==> config.mk <==
export PLATFORM = ihp-sg13g2
export DESIGN_NAME = mm_input_loader
export DESIGN_NICKNAME = d
export VERILOG_FILES = /design/src/rtl/mm_pkg.sv /design/src/rtl/mm_byte_packer.sv /design/src/rtl/mm_input_loader.sv
export SDC_FILE = /design/constraint.sdc
export NUM_CORES = 1
export LEC_CHECK = 0
export ABC_AREA = 1
export BUFFER_PORTS_ARGS = -buffer_cell sg13g2_buf_4
export CORE_MARGIN = 17
export CORE_UTILIZATION = 50
export CTS_CLUSTER_SIZE = 7
export DETAILED_ROUTE_END_ITERATION = 12
export HOLD_SLACK_MARGIN = 0.15
export PLACE_DENSITY_LB_ADDON = 0.2
export REMOVE_ABC_BUFFERS = 1
export SYNTH_ARGS = -nofsm -noshare
export SYNTH_HDL_FRONTEND = slang
export SYNTH_SLANG_ARGS = --single-unit
export TNS_END_PERCENT = 20
==> constraint.sdc <==
create_clock -name clk -period 2.7 [get_ports clk]
set_input_delay 0.27 -clock clk [delete_from_list [all_inputs] [get_ports clk]]
set_output_delay 0.27 -clock clk [all_outputs]
set_load 0.01 [all_outputs]
==> src/rtl/mm_pkg.sv <==
// Definitions shared by the input loader and the matrix-multiply controller:
// default memory sizes, counter width and the loader state encoding.
`timescale 1ns/1ps
package mm_pkg;

  localparam int unsigned A_DEPTH_DEF = 1024;
  localparam int unsigned B_WORDS_DEF = 256;
  localparam int unsigned CNT_W       = 10;

  typedef enum logic [2:0] {
    IDLE,
    LOAD_A,
    LOAD_B,
    START,
    WAIT_MM
  } mm_state_e;

  function automatic logic is_loading(mm_state_e s);
    return (s == LOAD_A) || (s == LOAD_B);
  endfunction

endpackage

==> src/rtl/mm_byte_packer.sv <==
// Packs a little-endian byte stream into 32-bit words; the top supplies the lane
// (low two counter bits) so only one byte counter exists in the loader.
`timescale 1ns/1ps
module mm_byte_packer (
  input  logic        clk,
  input  logic        nrst,
  input  logic        clear,
  input  logic        byte_en,
  input  logic [1:0]  lane,
  input  logic [7:0]  byte_in,
  output logic [31:0] word,
  output logic        word_done
);

  // Holds bytes 0..2 of the word in progress; byte 0 ends up in the low lane.
  logic [23:0] pack_q;

  always_ff @(posedge clk or negedge nrst) begin
    if (!nrst) begin
      pack_q <= '0;
    end else if (clear) begin
      pack_q <= '0;
    end else if (byte_en) begin
      pack_q <= {byte_in, pack_q[23:8]};
    end
  end

  assign word      = {byte_in, pack_q};
  assign word_done = byte_en && (lane == 2'd3);

endmodule

==> src/rtl/mm_input_loader.sv <==
// Streams A bytes then packed B words into the operand memories, kicks off the
// matrix-multiply controller and waits for it to finish.
`timescale 1ns/1ps
module mm_input_loader
  import mm_pkg::*;
#(
  parameter int unsigned A_DEPTH = A_DEPTH_DEF,
  parameter int unsigned B_WORDS = B_WORDS_DEF
) (
  input  logic        clk,
  input  logic        nrst,
  input  logic        load_req,
  input  logic        in_valid,
  input  logic [7:0]  in_data,
  output logic        in_ready,
  output logic [9:0]  address_a,
  output logic [7:0]  A_in,
  output logic        nce_a,
  output logic        nwrt_a,
  output logic [7:0]  address_b,
  output logic [31:0] B_in,
  output logic        nce_b,
  output logic        nwrt_b,
  output logic        start,
  input  logic        mm_done,
  output logic        busy,
  output logic        load_done
);

  localparam logic [CNT_W-1:0] ALast = CNT_W'(A_DEPTH - 1);
  localparam logic [CNT_W-1:0] BLast = CNT_W'(4 * B_WORDS - 1);

  mm_state_e        state_q;
  logic [CNT_W-1:0] cnt_q;
  logic             beat;
  logic             pack_clear;
  logic             pack_en;
  logic [31:0]      pack_word;
  logic             pack_done;

  assign beat       = in_valid && in_ready;
  assign pack_clear = (state_q == IDLE) && load_req;
  assign pack_en    = beat && (state_q == LOAD_B);

  mm_byte_packer u_packer (
    .clk       (clk),
    .nrst      (nrst),
    .clear     (pack_clear),
    .byte_en   (pack_en),
    .lane      (cnt_q[1:0]),
    .byte_in   (in_data),
    .word      (pack_word),
    .word_done (pack_done)
  );

  always_ff @(posedge clk or negedge nrst) begin
    if (!nrst) begin
      state_q   <= IDLE;
      cnt_q     <= '0;
      in_ready  <= 1'b0;
      busy      <= 1'b0;
      start     <= 1'b0;
      load_done <= 1'b0;
      nce_a     <= 1'b1;
      nwrt_a    <= 1'b1;
      nce_b     <= 1'b1;
      nwrt_b    <= 1'b1;
      address_a <= '0;
      A_in      <= '0;
      address_b <= '0;
      B_in      <= '0;
    end else begin
      // Strobes and pulses are single-cycle; addresses and data hold.
      nce_a     <= 1'b1;
      nwrt_a    <= 1'b1;
      nce_b     <= 1'b1;
      nwrt_b    <= 1'b1;
      start     <= 1'b0;
      load_done <= 1'b0;
      case (state_q)
        IDLE: begin
          if (load_req) begin
            state_q  <= LOAD_A;
            cnt_q    <= '0;
            in_ready <= 1'b1;
            busy     <= 1'b1;
          end
        end
        LOAD_A: begin
          if (beat) begin
            nce_a     <= 1'b0;
            nwrt_a    <= 1'b0;
            address_a <= cnt_q;
            A_in      <= in_data;
            if (cnt_q == ALast) begin
              cnt_q   <= '0;
              state_q <= LOAD_B;
            end else begin
              cnt_q <= cnt_q + 1'b1;
            end
          end
        end
        LOAD_B: begin
          if (beat) begin
            if (pack_done) begin
              nce_b     <= 1'b0;
              nwrt_b    <= 1'b0;
              address_b <= cnt_q[CNT_W-1:2];
              B_in      <= pack_word;
            end
            if (cnt_q == BLast) begin
              cnt_q    <= '0;
              state_q  <= START;
              in_ready <= 1'b0;
            end else begin
              cnt_q <= cnt_q + 1'b1;
            end
          end
        end
        // One spare cycle so start lands right after the last B strobe.
        START: begin
          start   <= 1'b1;
          state_q <= WAIT_MM;
        end
        WAIT_MM: begin
          if (mm_done) begin
            load_done <= 1'b1;
            busy      <= 1'b0;
            state_q   <= IDLE;
          end
        end
        default: begin
          state_q  <= IDLE;
          in_ready <= 1'b0;
          busy     <= 1'b0;
        end
      endcase
    end
  end

endmodule

# Yosys cells after proc, flatten, opt, wreduce, memory -nomap -nowiden
# Index checks and enable logic that the tools add are counted.
# word_totals
reg_bits	101
inputBits	13
# op_classes
add_sub_neg	1
n_eq_ne	13
mux	27
bitwise_logic	2
reduce_logical	16
# op_table
cell	count
$mux W24	2
$mux W10	3
$pmux W10 S2	1
$mux W3	6
$pmux W3 S5	1
$mux W1	12
$add A10 B1 Y10 const B	1
$eq A10 B10 Y1 const B	1
$ne A2 B2 Y1 const B	5
$reduce_and A3 Y1	3
$eq A3 B2 Y1 const B	2
$pmux W1 S3	2
$reduce_and A6 Y1	1
$reduce_or A3 Y1	2
$logic_and A1 B1 Y1	4
$ne A2 B1 Y1 const B	2
$reduce_and A4 Y1	1
$reduce_bool A2 Y1	2
$eq A3 B1 Y1 const B	1
$eq A3 B3 Y1 const B	1
$logic_not A3 Y1	1
$eq A2 B2 Y1 const B	1
$not A1 Y1	2
$reduce_and A2 Y1	1
$reduce_or A2 Y1	1

# Logic depth before layout (Yosys ltp)
# logic_depth
ltp_word	6
depth_mapped	11
depth_no_buf	11

# Modules after synthesis
# A second synthesis with hierarchy kept.
# hier_totals
cells_unflattened	377
area_unflattened_um2	7745.6
# by_module_without_submodules
module	instances	cells_each	area_each_um2	seq_area_each_um2
mm_input_loader	1	263	5668.1	3772.1
mm_byte_packer	1	114	2077.5	1175.7

# Least setup slack after synthesis
# No wires, ideal clock.
# synth_path
path_kind	register to register
from	reg state_q[2]
to	reg address_b[0]
setup_ns	0.122
arrival_time_ns	0.936
required_time_ns	2.578
slack_ns	1.642
path_stages_with_launch	9
n_path_buf	2
synth_period_minus_slack_ns	1.058
path_cell_list	dfrbpq_1 nor2_1 inv_1 nor2_1 nand2_1 nor2_1 buf_2 buf_8 mux2_1
# synth_via
elab_chain_cells	4
# synth_lines
item	line_no	rtl
start, declared	mm_input_loader.sv:33	mm_state_e state_q;
start signal, assigned	mm_input_loader.sv:58	state_q <= IDLE;
start signal, assigned	mm_input_loader.sv:83	state_q <= LOAD_A;
start signal, assigned	mm_input_loader.sv:97	state_q <= LOAD_B;
$eq A3 B2 Y1 (*)	mm_input_loader.sv:43, mm_input_loader.sv:80	
$logic_and A1 B1 Y1	mm_input_loader.sv:43	assign pack_en = beat && (state_q == LOAD_B);
$logic_and A1 B1 Y1	mm_byte_packer.sv:29	assign word_done = byte_en && (lane == 2'd3);
$reduce_and A3 Y1 (no line) (*)	n/a	
end signal, assigned	mm_input_loader.sv:108	address_b <= cnt_q[CNT_W-1:2];
end, declared	mm_input_loader.sv:20	output logic [7:0] address_b,
# Mark *: on every way between the ends. The rest lies on a longest branch, timed or not.
# A chain may end at the register's enable or synchronous reset.

# Worst setup path in the final report
# layout_path
from	reg state_q[2]
to	reg B_in[9]
# layout_via
elab_chain_cells	4
# layout_lines
item	line_no	rtl
$eq A3 B2 Y1 (*)	mm_input_loader.sv:43, mm_input_loader.sv:80	
$logic_and A1 B1 Y1	mm_input_loader.sv:43	
$logic_and A1 B1 Y1	mm_byte_packer.sv:29	
$reduce_and A3 Y1 (no line) (*)	n/a	
end signal, assigned	mm_input_loader.sv:109	B_in <= pack_word;
end, declared	mm_input_loader.sv:21	output logic [31:0] B_in,
# Marked as above.

==> flow_summary_export.csv <==
group,metric,value,unit
power,p_leak,373.4,nW
cells_and_area,fin_cells,547,
logic_synthesis,yosysSeqAreaShare,0.6664,
timing,slew_headroom,0.9012,
power,powerDensity,524.0,mW/mm2
placement,gp_congestion,0.4715,
cells_and_area,nNetsFinal,551,
timing,skew,0.004013,ns
power,p_total,4.859,mW
setup_path,cp.required,2.91,ns
timing,max_freq,614.3,MHz
floorplan,die_y,155.9,um
setup_path,crit_slowest_cell,"dfrbpq_1",
floorplan,die_w,155.9,um
grt,grt_max_degree,17,
placement,dp_hpwl,9686,um
cts,ctsHtreeMaxLevel,4,
setup_path,cp-end-kind,"flip-flop",
grt,grt_pass1_wl,20880,um
status,status,"complete, but fails checks",
flow_run,drv_cap,0,
setup_path,startpoint,"state_q[2]",
routing,first_pass_iters,4,
placement,port_buffers,78,
cells_and_area,nFillCells,691,
setup_path,start_kind,"flip-flop",
timing,finalCritPeriodShare,0.6029,
logic_synthesis,synthDistinctLibCells,22,
logic_synthesis,avgSynthCellArea,18.11,um2
setup_path,worstPathMaxFanout,8,
logic_synthesis,muxShareOfSynthArea,0.004888,
timing,drv_slew,0,
logic_synthesis,yosysWarnings,1,
setup_path,crit_top_cell,"nor2_1",
routing,drc,0,
cells_and_area,final_cell_area,0.009273,mm2
placement,dp.cells,509,
timing,tns,0,ns
logic_synthesis,synthCells,410,
cells_and_area,multiInputGateArea,0.001961,mm2
routing,drt_wl_total,12700,um
floorplan,ios,79,
routing,detail-route-antenna-nets,0,
power,pwr-share-comb,0.230,
setup_path,crit_chain,"nor2_1, inv_1, nor2_1, nand2_1, nor2_1, buf_1, buf_1, buf_1, nor2_1, a21oi_1",
grt,grt_pass1_vias,3279,
floorplan,start_util,0.5217,
cts,clk_latency,0.33,ns
power,p_switching,1.109,mW
logic_synthesis,synth_compound_area_frac,0.1241,
timing,setup_viol_count_final,0,
floorplan,rows,31,
cells_and_area,final_cell_mix,"101 x dfrbpq_1, 79 x buf_4, 67 x inv_1, 52 x o21ai_1",
status,violations,"fanout limit",
timing,drv_fanout,1,
logic_synthesis,synth_xor_area_frac,0,
setup_path,critical_path_arrival,1.84,ns
grt,grt-ovfl-total,0,
routing,avgViaCountPerCell,5.669,
floorplan,core,0.01423,mm2
routing,num_vias,3101,
power,vdd_drop_max,5.769,mV
placement,placed_cell_area,0.008658,mm2
cts,cts_sinks,101,
timing,worstMarginPinSlew,0.2478,ns
routing,drt_iter0_markers,193,
cts,clk_pin_slew_worst_paths,0.04,ns
cts,cts_tree,"built",
grt,antenna_found_initial,0,
cells_and_area,post-route-util,0.6517,
setup_path,critPathKind,"reg -> reg",
timing,hold_viol,0,
cells_and_area,syn2layout_area_growth,24.90,%
power,p_int,3.749,mW
timing,fin_crit,1.628,ns
power,netSwitchingFraction,0.2283,
floorplan,die-area,0.02429,mm2
cells_and_area,final_common_cell,"dfrbpq_1",
setup_path,timing.critical_path.buf_inv,4,
logic_synthesis,ys_seq_elements,101,
setup_path,cp_top_family,"buffers and inverters",
cts,cts_buffer_depth,2,
cells_and_area,antenna_cells,0,
grt,grt_use_total,0.07490,
logic_synthesis,synth_comb_area_leader,"simple AND/OR/NAND/NOR gates",
cts,ctsResizeCount,0,
cts,numCtsBuffers,17,
logic_synthesis,netlist_area,0.007425,mm2
min_path,hp-class,"in -> reg",
setup_path,worstReg2RegStart,"state_q[2]",
routing,avgRoutedWirePerCell,23.22,um
cts,root_buffer,"buf_4",
power,seqPwrFrac,0.602,
setup_path,cpPeakStageDelay,0.22,ns
logic_synthesis,synth_simple_gate_area_frac,0.1351,
floorplan,tap_cells,0,
cells_and_area,seq_area,0.004948,mm2
timing,rsz0062_at_grt,"false",
min_path,min_from,"load_req",
power,pwr-share-clk,0.168,
cells_and_area,drive_gt1_frac,0.1920,
-- power by group through the flow --
stage / combinational (mW) / clock (mW) / sequential [mW]
4_1_cts: 1.14 / 0.840 / 2.93
3_5_place_dp: 1.12 / 0 / 2.95
6_report: 1.12 / 0.815 / 2.93
2_1_floorplan: 0.442 / 0 / 2.97
3_3_place_gp: 1.10 / 0 / 2.94
5_1_grt: 1.26 / 0.891 / 2.97
-- layer usage --
metal | routed length (um) | share of wire | vias to the layer above | track usage
Metal1 | - | - | 1651 | -
Metal4 | 123 | 0.0097 | 0 | 0
Metal3 | 5422 | 0.43 | 29 | 0.1152
Metal5 | 0 | 0 | - | 0
Metal2 | 7155 | 0.56 | 1421 | 0.1928
-- state kept, by name (all words and copies together) (netlist names), 3 cells and up --
signal,count
B_in,32
u_packer.pack_q,24
address_a,10
cnt_q,10
A_in,8
address_b,8
state_q,3
-- logic make-up (layout without fill, tap and decap cells) --
| logic type | count (synthesis) | after routing |
|---|---|---|
| flops | 101 | 101 |
| mux | 2 | 2 |
| simple gates | 128 | 128 |
| buf+inv | 78 | 215 |
| compound gates | 101 | 101 |
-- per-stage QoR --
| step | worst slack, ns | hold slack, ns |
|---|---|---|
| 2_1_floorplan | 0.2031 | 0.2679 |
| 3_3_place_gp | 1.114 | 0.2717 |
| 3_5_place_dp | 1.038 | 0.2778 |
| 4_1_cts | 1.036 | 0.2329 |
| 5_1_grt | 0.8137 | 0.2439 |
| 6_report | 1.072 | 0.2559 |
-- repair_timing --
item	in CTS	in global routing
hold buffers	10	0
hold endpoints to repair	26	0
setup buffers	0	0
-- worst paths after layout --
kind,to,slack [ns],cells after the start
setup / recovery,B_in[9],1.07,10
hold / removal,busy,0.26,4
setup reg to reg,B_in[9],1.07,10
hold reg to reg,u_packer.pack_q[0],0.29,2
max in group asynchronous,u_packer.pack_q[3],1.37,6
min in group asynchronous,address_a[6],0.50,2
-- synth_stat cells --
| library cell | instances | area, um2 |
|---|---|---|
| a21oi_1 | 47 | 426.4 |
| nand2b_1 | 1 | 9.072 |
| a21o_1 | 1 | 12.70 |
| mux2_1 | 2 | 36.29 |
| dfrbpq_1 | 101 | 4948 |
| nor2_2 | 2 | 21.77 |
| nand4_1 | 2 | 21.77 |
| nor3_2 | 2 | 32.66 |
| nand2_1 | 51 | 370.1 |
| buf_2 | 10 | 90.72 |
| buf_1 | 7 | 50.80 |
| inv_2 | 3 | 21.77 |
| nor3_1 | 3 | 27.22 |
| nand2_2 | 3 | 32.66 |
| nor2_1 | 51 | 370.1 |
| inv_1 | 56 | 304.8 |
| buf_8 | 2 | 47.17 |
| nand3_1 | 10 | 90.72 |
| o21ai_1 | 52 | 471.7 |
| a22oi_1 | 1 | 10.85 |
| or2_1 | 1 | 9.072 |
| nor2b_1 | 2 | 18.14 |
-- worst register-to-register path, stage delays in order (launching register included) --
cell	delay [ns]
dfrbpq_1	0.22
nor2_1	0.07
inv_1	0.07
nor2_1	0.09
nand2_1	0.17
nor2_1	0.21
buf_1	0.21
buf_1	0.16
buf_1	0.17
nor2_1	0.06
a21oi_1	0.06
-- final cells by class --
type | instances | share of cell area
Clock buffer | 17 | 0.04226
Timing Repair Buffer | 128 | 0.1710
Multi-Input combinational cell | 231 | 0.2115
Inverter | 59 | 0.03522
Sequential cell | 101 | 0.5336
Clock inverter | 11 | 0.006457
Power figures use the tool's default switching activity.
